[src/rtl/conv_pkg.sv]
// Shared defaults and types for the time-shared 3x3 convolution MAC sequencer.
package conv_pkg;

  localparam int DATA_W_DEF   = 8;
  localparam int ACC_W_DEF    = 32;
  localparam int TAPS_DEF     = 9;
  localparam int MULT_LAT_DEF = 1;

  typedef enum logic [1:0] {
    ST_IDLE  = 2'd0,
    ST_ISSUE = 2'd1,
    ST_DRAIN = 2'd2,
    ST_DONE  = 2'd3
  } conv_state_e;

  typedef logic [$clog2(TAPS_DEF)-1:0] tap_idx_t;

endpackage

[src/rtl/conv_valid_delay.sv]
// Tap-issued flag pipeline matching the external multiplier latency, so each
// product is accumulated exactly in the cycle it appears on mult_p.
module conv_valid_delay #(
  parameter int STAGES = 1
) (
  input  logic clk,
  input  logic rst_n,
  input  logic i_en,
  input  logic i_din,
  output logic o_dout
);

  logic [STAGES-1:0] r_pipe;

  always_ff @(posedge clk or negedge rst_n) begin
    if (!rst_n) begin
      r_pipe <= '0;
    end else if (i_en) begin
      r_pipe[0] <= i_din;
      for (int i = 1; i < STAGES; i++) begin
        r_pipe[i] <= r_pipe[i-1];
      end
    end
  end

  assign o_dout = r_pipe[STAGES-1];

endmodule

[src/rtl/conv_mac_sequencer.sv]
// Issues the nine taps of a latched 3x3 window/filter pair to one external
// registered multiplier and accumulates the products into a signed result.
module conv_mac_sequencer
  import conv_pkg::*;
#(
  parameter int DATA_W   = DATA_W_DEF,
  parameter int ACC_W    = ACC_W_DEF,
  parameter int TAPS     = TAPS_DEF,
  parameter int MULT_LAT = MULT_LAT_DEF
) (
  input  logic                   clk,
  input  logic                   rst_n,
  input  logic                   i_en,
  input  logic                   i_in_valid,
  output logic                   o_in_ready,
  input  logic [TAPS*DATA_W-1:0] i_win_data,
  input  logic [TAPS*DATA_W-1:0] i_filt_data,
  output logic [DATA_W-1:0]      o_mult_a,
  output logic [DATA_W-1:0]      o_mult_b,
  output logic                   o_mult_ce,
  input  logic [2*DATA_W-1:0]    i_mult_p,
  output logic [ACC_W-1:0]       o_result,
  output logic                   o_result_valid,
  input  logic                   i_result_ready,
  output logic                   o_busy
);

  localparam int IDX_W = (TAPS > 1) ? $clog2(TAPS) : 1;
  localparam int DRN_W = (MULT_LAT > 1) ? $clog2(MULT_LAT) : 1;
  localparam logic [IDX_W-1:0] LAST_IDX = IDX_W'(TAPS - 1);
  localparam logic [DRN_W-1:0] LAST_DRN = DRN_W'(MULT_LAT - 1);

  conv_state_e            r_state;
  logic [IDX_W-1:0]       r_idx;
  logic [DRN_W-1:0]       r_drn;
  logic [TAPS*DATA_W-1:0] r_win;
  logic [TAPS*DATA_W-1:0] r_filt;
  logic [ACC_W-1:0]       r_acc;
  logic [ACC_W-1:0]       r_result;

  logic [DATA_W-1:0]      w_win_tap  [TAPS];
  logic [DATA_W-1:0]      w_filt_tap [TAPS];
  logic                   w_issue;
  logic                   w_prod_vld;
  logic [ACC_W-1:0]       w_prod_ext;
  logic [ACC_W-1:0]       w_acc_next;

  genvar gi;
  generate
    for (gi = 0; gi < TAPS; gi++) begin : g_tap
      assign w_win_tap[gi]  = r_win[gi*DATA_W +: DATA_W];
      assign w_filt_tap[gi] = r_filt[gi*DATA_W +: DATA_W];
    end
  endgenerate

  assign w_issue = i_en & (r_state == ST_ISSUE);

  conv_valid_delay #(
    .STAGES (MULT_LAT)
  ) u_valid_delay (
    .clk    (clk),
    .rst_n  (rst_n),
    .i_en   (i_en),
    .i_din  (w_issue),
    .o_dout (w_prod_vld)
  );

  assign w_prod_ext = {{(ACC_W-2*DATA_W){i_mult_p[2*DATA_W-1]}}, i_mult_p};
  assign w_acc_next = r_acc + (w_prod_vld ? w_prod_ext : '0);

  always_ff @(posedge clk or negedge rst_n) begin
    if (!rst_n) begin
      r_state  <= ST_IDLE;
      r_idx    <= '0;
      r_drn    <= '0;
      r_win    <= '0;
      r_filt   <= '0;
      r_acc    <= '0;
      r_result <= '0;
    end else if (i_en) begin
      r_acc <= w_acc_next;
      case (r_state)
        ST_IDLE: begin
          if (i_in_valid) begin
            r_win   <= i_win_data;
            r_filt  <= i_filt_data;
            r_acc   <= '0;
            r_idx   <= '0;
            r_state <= ST_ISSUE;
          end
        end
        ST_ISSUE: begin
          r_idx <= r_idx + 1'b1;
          if (r_idx == LAST_IDX) begin
            r_drn   <= '0;
            r_state <= ST_DRAIN;
          end
        end
        ST_DRAIN: begin
          r_drn <= r_drn + 1'b1;
          // The final product lands this cycle, so capture the sum including it.
          if (r_drn == LAST_DRN) begin
            r_result <= w_acc_next;
            r_state  <= ST_DONE;
          end
        end
        ST_DONE: begin
          if (i_result_ready) begin
            r_state <= ST_IDLE;
          end
        end
        default: r_state <= ST_IDLE;
      endcase
    end
  end

  always_comb begin
    o_mult_a = '0;
    o_mult_b = '0;
    if (r_state == ST_ISSUE) begin
      o_mult_a = w_win_tap[r_idx];
      o_mult_b = w_filt_tap[r_idx];
    end
  end

  assign o_mult_ce      = i_en & ((r_state == ST_ISSUE) | (r_state == ST_DRAIN));
  assign o_in_ready     = (r_state == ST_IDLE);
  assign o_busy         = (r_state != ST_IDLE);
  assign o_result_valid = (r_state == ST_DONE);
  assign o_result       = r_result;

endmodule

[config.mk]
export PLATFORM = ihp-sg13g2
export DESIGN_NAME = conv_mac_sequencer
export DESIGN_NICKNAME = d
export VERILOG_FILES = /design/src/rtl/conv_pkg.sv /design/src/rtl/conv_valid_delay.sv /design/src/rtl/conv_mac_sequencer.sv
export SDC_FILE = /design/constraint.sdc
export NUM_CORES = 1
export LEC_CHECK = 0
export ABC_AREA = 1
export BUFFER_PORTS_ARGS = -buffer_cell sg13g2_buf_4
export CELL_PAD_IN_SITES_DETAIL_PLACEMENT = 1
export CELL_PAD_IN_SITES_GLOBAL_PLACEMENT = 2
export CORE_MARGIN = 20
export CORE_UTILIZATION = 38
export CTS_CLUSTER_SIZE = 8
export DETAILED_ROUTE_END_ITERATION = 8
export HOLD_SLACK_MARGIN = 0.05
export PLACE_DENSITY = 0.82
export SYNTH_ARGS = -nofsm -noshare
export SYNTH_HDL_FRONTEND = slang
export SYNTH_SLANG_ARGS = --single-unit
[constraint.sdc]
create_clock -name clk -period 2.4 [get_ports clk]
set_input_delay 0.12 -clock clk [delete_from_list [all_inputs] [get_ports clk]]
set_output_delay 0.12 -clock clk [all_outputs]
set_load 0.01 [all_outputs]
* Yosys cells after proc, flatten, opt, wreduce, memory -nomap -nowiden
Cells that the tools add are included.
** Cells by class
- Add/sub/neg operators :: 3
- $lt $le $gt $ge :: 1
- Equal/unequal tests :: 8
- Muxes and demuxes :: 20
- Bitwise logic cells :: 5
- Reduce and logical (&&, ||, !) cells :: 9
** Operators with widths (number)
- 32-bit two-way mux :: 3
- 8-bit binary-select mux with 4-bit select :: 2
- 8-bit two-way mux :: 6
- 32-bit adder :: 1
- 3-bit AND reduction :: 4
- 2-bit two-way mux :: 4
- 2-bit case mux with 4 select lines :: 1
- 4-bit case mux with 2 select lines :: 1
- 2-bit nonzero test :: 3
- 5-bit greater-or-equal comparator (second input constant) :: 1
- 4-bit inverter with 5-bit output :: 1
- 5-bit AND reduction :: 1
- 4-bit by 1-bit adder with 4-bit output (second input constant) :: 1
- 2-bit equality test (second input constant) :: 2
- 4-bit equality test (second input constant) :: 1
- 4-bit two-way mux :: 1
- 2-bit by 1-bit != test with 1-bit output (second input constant) :: 2
- 2-bit != test (second input constant) :: 2
- 1-bit bitwise AND :: 2
- 2-bit by 1-bit equality test with 1-bit output (second input constant) :: 1
- 2-bit zero test :: 1
- 1-bit case mux with 2 select lines :: 1
- 1-bit adder (second input constant) :: 1
- 1-bit two-way mux :: 1
- other kinds (2) :: 2
** Storage, ports and cells
- Register bits :: 216
- Bits of input ports :: 165
- Output and inout bits :: 52
- Logic and storage cells :: 54

* Longest topological paths before layout
Gate-level depths: netlist of run 1.
- Depth in word-level cells :: 5
- Gate-level depth with buffers :: 30
- Gate-level depth less buffers :: 29

* Modules after synthesis
From an unflattened synthesis of run 1, not the netlist that was laid out.
** Second synthesis, totals
- Cell total of the unflattened synthesis :: 1086
- Area, all modules :: 19473.1 sq um
** By module, submodules not included
- conv_mac_sequencer :: instances 1, cells an instance 1081, area each 19384.2 sq um, sequential area each 10532.6 sq um
- conv_valid_delay :: instances 1, cells an instance 5, area each 88.9 sq um, sequential area each 49.0 sq um

* Least setup slack after synthesis of run 1
No wires, ideal clock.
- Path type :: register -> register
- Start point :: register u_valid_delay.r_pipe (netlist: u_valid_delay.o_dout)
- End point :: register r_result[28] (netlist: o_result[28])
- Setup time :: 0.119 ns
- Data arrival time :: 1.905 ns
- Required time :: 2.281 ns
- Setup slack :: 0.376 ns
- Stages on the path, launching flop included :: 31
- Buffers on the path :: 1
- Clock period less this slack :: 2.024 ns
- Cells stage by stage :: dfrbpq_1 > buf_16 > nand3_1 > inv_2 > nor2_2 > nand2_2 > nand3_1 > nand2_2 > nand3_1 > nand2_2 > nand2_2 > nand2_2 > nand3_1 > nand2_2 > nand2_2 > nand2_2 > nand3_1 > nand2_2 > nand2_2 > nand2_2 > nand3_1 > nand2_2 > nand2_2 > nand2_2 > nand2_2 > nand2_2 > nand2_2 > nand2_1 > nand2_2 > nand3_1 > nand2_2
** On the way
- Word-level cells in the longest chain between the ends :: 2
** RTL lines
- start, declared :: RTL line conv_valid_delay.sv:13 : logic [STAGES-1:0] r_pipe;
- start signal, assigned by index :: RTL line conv_valid_delay.sv:21 : r_pipe[i] <= r_pipe[i-1];
- 32-bit two-way mux :: RTL line conv_mac_sequencer.sv:69 : assign w_acc_next = r_acc + (w_prod_vld ? w_prod_ext : '0);
- 32-bit adder :: RTL line conv_mac_sequencer.sv:69
- end signal, assigned :: RTL line conv_mac_sequencer.sv:103 : r_result <= w_acc_next;
- end, declared :: RTL line conv_mac_sequencer.sv:39 : logic [ACC_W-1:0] r_result;
Every way passes these cells.
A chain may end at the register's enable or synchronous reset.

* Final worst setup path of run 1
- Start point :: register u_valid_delay.r_pipe (netlist: u_valid_delay.o_dout)
- End point :: register r_acc[24]
** On the way
- Word-level cells in the longest chain between the ends :: 4
** RTL lines
- 32-bit two-way mux (*) :: RTL line conv_mac_sequencer.sv:69
- 32-bit adder (*) :: RTL line conv_mac_sequencer.sv:69
- 32-bit two-way mux :: RTL line conv_mac_sequencer.sv:84 : if (i_in_valid) begin
- 32-bit two-way mux (*) :: RTL line conv_mac_sequencer.sv:82 : case (r_state)
- end signal, assigned :: RTL line conv_mac_sequencer.sv:81 : r_acc <= w_acc_next;
- end, declared :: RTL line conv_mac_sequencer.sv:38 : logic [ACC_W-1:0] r_acc;
Mark *: on every way between the ends. The rest lies on a longest branch, timed or not.

==> impl_metrics.tcl, run 1 <==
set metrics [dict create \
    synth-seq-cells 216 \
    yosys_warnings 1 \
    tapCellCount 0 \
    critical_path_required_ns 2.56 \
    synth_compound_area_share_pct 9.060 \
    drive_gt1_share_pct 20.21 \
    grt_start_max_net_pins 9 \
    htreeDepth 2 \
    place_area_um2 23040 \
    syn_nets 1247 \
    core_um2 50420 \
    syn_inst 1082 \
    port_buffers 216 \
    maxCapViolations 0 \
    crit_fanout 7 \
    utilization_pct 53.34 \
    start_util_pct 38.59 \
    synth.avg_cell_area_um2 17.98 \
    drc 0 \
    min-delay-start "i_en" \
    dpl_worst_slack_ns 0.08802 \
    status "completed" \
    tritoncts "built" \
    worstPathArrival_ns 2.42 \
    r2r_start "u_valid_delay.o_dout$_DFFE_PN0P_" \
    fin_skew_ns 0.008227 \
    fin_crit_ns 2.262 \
    hpwlAfterDp_mm 39.28 \
    fin_nets 1725 \
    grt_pass1_vias 10180 \
    ys_top_cells_by_count "dfrbpq_1, mux2_1, nand2_1" \
    r2r_cells 26 \
    wl_metal3_mm 22.71 \
    via_per_inst 6.034 \
    synth_top_cell_area_share_pct 54.39 \
    r2r_end "r_acc[24]$_DFFE_PN0P_" \
    dr_wl_metal4_mm 1.267 \
    path_clk_slew_ns 0.03 \
    drt-pass1-iter-count 5 \
    pin_count 217 \
    synth_flop_cell "dfrbpq_1" \
    final_cell_count_no_fill 1559 \
    yosys-top-cells-area "dfrbpq_1, mux2_1, nand2_1" \
    postRouteAntennaNets 0 \
    drv_slew 0 \
    ir_drop_mv 10.58 \
    hold_path_depth 3 \
    yosysTopAreaCell "dfrbpq_1" \
    syn_area_um2 19460 \
    n_antenna_cell 0 \
    grt_pass1_wl_mm 79.32 \
    grt_usage_pct 9.957 \
    synthXorXnorAreaFrac_pct 3.133 \
    synthDistinctLibCells 29 \
    fp-row-count 59 \
    numCtsBuffers 32 \
    start_kind "register" \
    dp_cells 1370 \
    yosysMostFrequentCell "dfrbpq_1" \
    clockBufferDepth 3 \
    period_share_pct 94.25 \
    vias 9407 \
    drv_fanout 0 \
    worstSetupPathType "register to register" \
    synth_comb_area_leader "simple AND/OR/NAND/NOR gates" \
    clock_sinks 216 \
    timing.final.hold_violations 0 \
    gp_congestion 0.5737 \
    routed_wl_mm 54.49 \
    syn2layout_area_growth_pct 38.22 \
    p_leak_nw 1563 \
    seq_area_frac_synth_pct 54.39 \
    hold_class "primary input to register" \
    tightest_slew_ns 0.5708 \
    setup_viol 0 \
    root_buffer "buf_8" \
    relSlewSlack_pct 77.24 \
    drt-initial-drc-count 462 \
    die_h_um 266.3 \
    clock_latency_ns 0.31 \
    max_freq_mhz 442.1 \
    yosys-mux-area-fraction_pct 13.06 \
    wl_per_cell_um 34.95 \
    holdPathEnd "r_drn$_DFFE_PN0P_" \
    yosys.area_share.simple_pct 15.26 \
    fillers 3163 \
    die_w_um 266.3 \
    reg2reg_slack_ns 0.14 \
    dieArea_um2 70910 \
    antenna_found_initial 0 \
    top_layer "Metal5" \
    crit_path_end_kind "register" \
    wl_metal2_mm 30.50 \
    gr-total-overflow 0 \
    finalWorstSetupSlack_ns 0.1379 \
    design_area_um2 26890 \
    powerDensity_nw_per_um2 564.9 \
    rsz0062_at_grt "true" \
]
==> final cells by class <==
class                      instances  area, um^2  area share [%]
sequential                       216       10580           39.35
clock buffer                      33        1388           5.161
multi-input combinational        718        7885           29.32
inverter                          93       515.3           1.916
timing repair buffer             499        6523           24.25
==> worst max-delay path: stages, from the launching register on <==
cell and delay, ns:
dfrbpq_2 0.25, nand2_2 0.08, nor2_2 0.08, nand3_1 0.12, nand2_2 0.05, nand3_1 0.12
nand2_2 0.05, nand3_1 0.10, nand2_2 0.07, nand2_2 0.06, nand2_2 0.04, nand3_1 0.08
nand2_2 0.06, nand2_2 0.05, nand2_2 0.04, nand3_1 0.08, nand2_2 0.06, nand2_2 0.05
nand2_2 0.03, nand3_1 0.09, nand2_2 0.06, nand2_2 0.05, nand2_2 0.05, nand3_1 0.08
nand2_1 0.06, xnor2_1 0.11, o21ai_1 0.14
==> per-layer routing <==
| metal | vias to the layer above | GRT usage, % |
|---|---|---|
| Metal1 | 4767 | - |
| Metal2 | 4484 | 25.58 |
| Metal3 | 154 | 15.07 |
| Metal4 | 2 | 0.2818 |
| Metal5 | - | 0 |
==> how the worst max path moves through the flow <==
stage,start,endpoint,depth (start not counted),slack [ns]
after floorplan,u_valid_delay.o_dout$_DFFE_PN0P_,o_result[28]$_DFFE_PN0P_,30,0.38
after global placement,u_valid_delay.o_dout$_DFFE_PN0P_,o_result[30]$_DFFE_PN0P_,29,0.16
after detailed placement,u_valid_delay.o_dout$_DFFE_PN0P_,r_acc[30]$_DFFE_PN0P_,29,0.09
after CTS,u_valid_delay.o_dout$_DFFE_PN0P_,r_acc[24]$_DFFE_PN0P_,26,0.05
after global routing,u_valid_delay.o_dout$_DFFE_PN0P_,r_acc[24]$_DFFE_PN0P_,26,-0.10
final,u_valid_delay.o_dout$_DFFE_PN0P_,r_acc[24]$_DFFE_PN0P_,26,0.14
==> power breakdown <==
part / total, W / internal (W) / switching (W)
clock: 0.00288 / 0.00184 / 0.00105
combinational: 0.00436 / 0.00216 / 0.00220
sequential: 0.00795 / 0.00722 / 0.000722
==> what timing repair did <==
item,in CTS,in global routing
gates resized for setup,0,5
endpoints found under the hold margin,144,0
endpoints found under the setup margin,0,18
setup buffers,0,12
hold buffers,144,0
==> stage by stage <==
step / total power (W) / hold WS, ns / setup TNS (ns)
after floorplan: 0.01033 / 0.2170 / 0
after global placement: 0.01195 / 0.2813 / 0
after detailed placement: 0.01206 / 0.2854 / 0
after CTS: 0.01510 / 0.1046 / 0
after global routing: 0.01591 / 0.1366 / -0.6293
final: 0.01519 / 0.1266 / 0
==> layout by cell type (no fill, tap or decap), types with 32 or more instances in the layout <==
| cell type | instances |
|---|---|
| buf_4 | 216 |
| buf_1 | 132 |
| dfrbpq_1 | 215 |
| dlygate4sd3_1 | 144 |
| mux2_1 | 140 |
| xnor2_1 | 32 |
| o21ai_1 | 67 |
| inv_1 | 90 |
| nor2_1 | 83 |
| nand3_1 | 55 |
| nand2_1 | 123 |
| nand2_2 | 50 |
| a21oi_1 | 81 |
==> cell families after synthesis <==
logic type	Yosys count
AOI/OAI and AO/OA	183
DFF	216
and+or+nand+nor	353
xor gates and xnor gates	42
buffers and inverters	148
muxes	140
==> state kept, by name (all words and copies together) (netlist names) <==
| signal | flops |
|---|---|
| u_valid_delay.o_dout | 1 |
| r_filt | 72 |
| r_state | 2 |
| r_acc | 32 |
| r_win | 72 |
| r_idx | 4 |
| o_result | 32 |
| r_drn | 1 |
(Power assumes the default switching activity.)
==> inputs of run 2 (changes only) <==
--- a/config.mk
+++ b/config.mk
@@ -16,2 +16,3 @@
 export HOLD_SLACK_MARGIN = 0.05
+export MAX_ROUTING_LAYER = Metal4
 export PLACE_DENSITY = 0.82
--- a/constraint.sdc
+++ b/constraint.sdc
@@ -3,2 +3,2 @@
 set_output_delay 0.12 -clock clk [all_outputs]
-set_load 0.01 [all_outputs]
+set_load 0.1 [all_outputs]
==> run 2 against run 1 <==
Compared with the run above: sequential cell count stayed put; clock-buffer cell count stayed put; sequential power hardly changed; register-to-register slack hardly changed; critical endpoint is now r_acc[28]$_DFFE_PN0P_.
==> impl_metrics.tcl, run 2 (same netlist as run 1, synthesis figures left out) <==
set metrics [dict create \
    tapCellCount 0 \
    clock_sinks 216 \
    place_area_um2 22980 \
    drt-pass1-iter-count 4 \
    period_share_pct 94.48 \
    die_w_um 266.3 \
    gp_congestion 0.7163 \
    seqPwrFrac_pct 47.8 \
    hpwlAfterDp_mm 38.64 \
    clockBufferDepth 3 \
    core_um2 50420 \
    cellInternalPower_w 0.01125 \
    grt_pass1_wl_mm 79.45 \
    timing.final.hold_violations 0 \
    clkPwrFrac_pct 17.4 \
    worstPathArrival_ns 2.45 \
    wl_metal3_mm 22.08 \
    netSwitchingPower_w 0.005314 \
    drc 0 \
    p_comb_share_pct 34.7 \
    wl_per_cell_um 34.45 \
    vias 9409 \
    port_buffers 216 \
    crit_fanout 6 \
    drv_fanout 0 \
    start_util_pct 38.59 \
    maxCapViolations 0 \
    cpMostUsedCell "nand2_2" \
    clock_latency_ns 0.31 \
    holdWs_ns 0.1680 \
    path_clk_slew_ns 0.03 \
    antenna_found_initial 0 \
    die_h_um 266.3 \
    top_regs "r_filt (72), r_win (72)" \
    pin_count 217 \
    tightest_slew_ns 0.4091 \
    slowest_stage "dfrbpq_2" \
    fp-row-count 59 \
    start_kind "register" \
    final_cell_count_no_fill 1556 \
    routed_wl_mm 53.61 \
    final_common_cell "buf_4" \
    gr-total-overflow 0 \
    fin_skew_ns 0.01269 \
    htreeDepth 2 \
    drv_slew 0 \
    wl_metal2_mm 29.99 \
    design_area_um2 26880 \
    relSlewSlack_pct 83.68 \
    fin_nets 1722 \
    powerDensity_nw_per_um2 616.3 \
    grt_usage_pct 13.60 \
    dieArea_um2 70910 \
    critical_path_required_ns 2.59 \
    fin_crit_ns 2.267 \
    swShare_pct 32.08 \
    rsz0062_at_grt "true" \
    dp_cells 1362 \
    drt-initial-drc-count 519 \
    max_freq_mhz 441.0 \
    utilization_pct 53.31 \
    drive_gt1_share_pct 20.18 \
    syn2layout_area_growth_pct 38.14 \
    numCtsBuffers 32 \
    status "completed" \
    crit_path_end_kind "register" \
    setup_viol 0 \
    final_cell_mix "buf_4, dfrbpq_1, dlygate4sd3_1" \
    root_buffer "buf_8" \
    worstSetupPathType "register to register" \
    max_stage_delay_ns 0.24 \
    p_leak_nw 1572 \
    grt_start_max_net_pins 9 \
    ir_drop_mv 17.67 \
    finalSetupTns_ns 0 \
    tritoncts "built" \
    via_per_inst 6.047 \
    hold_class "primary input to register" \
    grt_pass1_vias 10380 \
    postRouteAntennaNets 0 \
    fillers 3147 \
    n_antenna_cell 0 \
    dr_wl_metal4_mm 1.539 \
]
[run 2: timing repair]
item / in CTS / in global routing
endpoints found under the setup margin: 2 / 19
endpoints found under the hold margin: 145 / 0
setup buffers: 0 / 16
pin swaps: 0 / 10
hold buffers: 145 / 0
resized for setup: 1 / 7
[run 2: critical path: cells and delay by family, from the launching register on]
kind / cells / cell delay (ns)
simple gates: 28 / 1.91
flops: 1 / 0.24
[run 2: worst paths after layout]
| kind | startpoint | endpoint | slack (ns) | depth (start not counted) |
|---|---|---|---|---|
| worst max-delay path | u_valid_delay.o_dout$_DFFE_PN0P_ | r_acc[28]$_DFFE_PN0P_ | 0.13 | 28 |
| worst min-delay path | i_result_ready | r_state[0]$_DFFE_PN0P_ | 0.17 | 5 |
| worst max register to register | u_valid_delay.o_dout$_DFFE_PN0P_ | r_acc[28]$_DFFE_PN0P_ | 0.13 | 28 |
| worst min register to register | r_acc[12]$_DFFE_PN0P_ | r_acc[12]$_DFFE_PN0P_ | 0.29 | 2 |
| max in group asynchronous | rst_n | r_filt[63]$_DFFE_PN0P_ | 1.49 | 5 |
| min in group asynchronous | rst_n | r_win[12]$_DFFE_PN0P_ | 0.23 | 2 |
[run 2: layout make-up]
class	instances	area (um^2)	area share, %
clock buffers	33	1388	5.164
repair buffers	496	6501	24.19
multi-input cells	718	7893	29.36
inverters	93	513.5	1.910
flip-flops and latches	216	10580	39.37
[run 2: routing by layer]
metal	vias to the layer above	part of all wire [%]	track usage (%)
Metal1	4766	-	-
Metal2	4519	56	25.76
Metal5	-	0	-
Metal4	0	2.9	0.1593
Metal3	124	41	14.61
[run 2: power by group through the flow]
| stage | Clock, W | Sequential, W | Combinational, W |
|---|---|---|---|
| after global placement | 0 | 0.00792 | 0.00542 |
| after floorplan | 0 | 0.00853 | 0.00319 |
| after global routing | 0.00303 | 0.00808 | 0.00620 |
| final | 0.00289 | 0.00792 | 0.00575 |
| after detailed placement | 0 | 0.00795 | 0.00550 |
| after CTS | 0.00289 | 0.00792 | 0.00567 |
[run 2: per-stage QoR]
stage,setup WS (ns),total power [W]
after floorplan,0.1013,0.01172
after global placement,0.09179,0.01334
after detailed placement,-0.001261,0.01345
after CTS,0.05499,0.01649
after global routing,-0.04005,0.01731
final,0.1326,0.01656
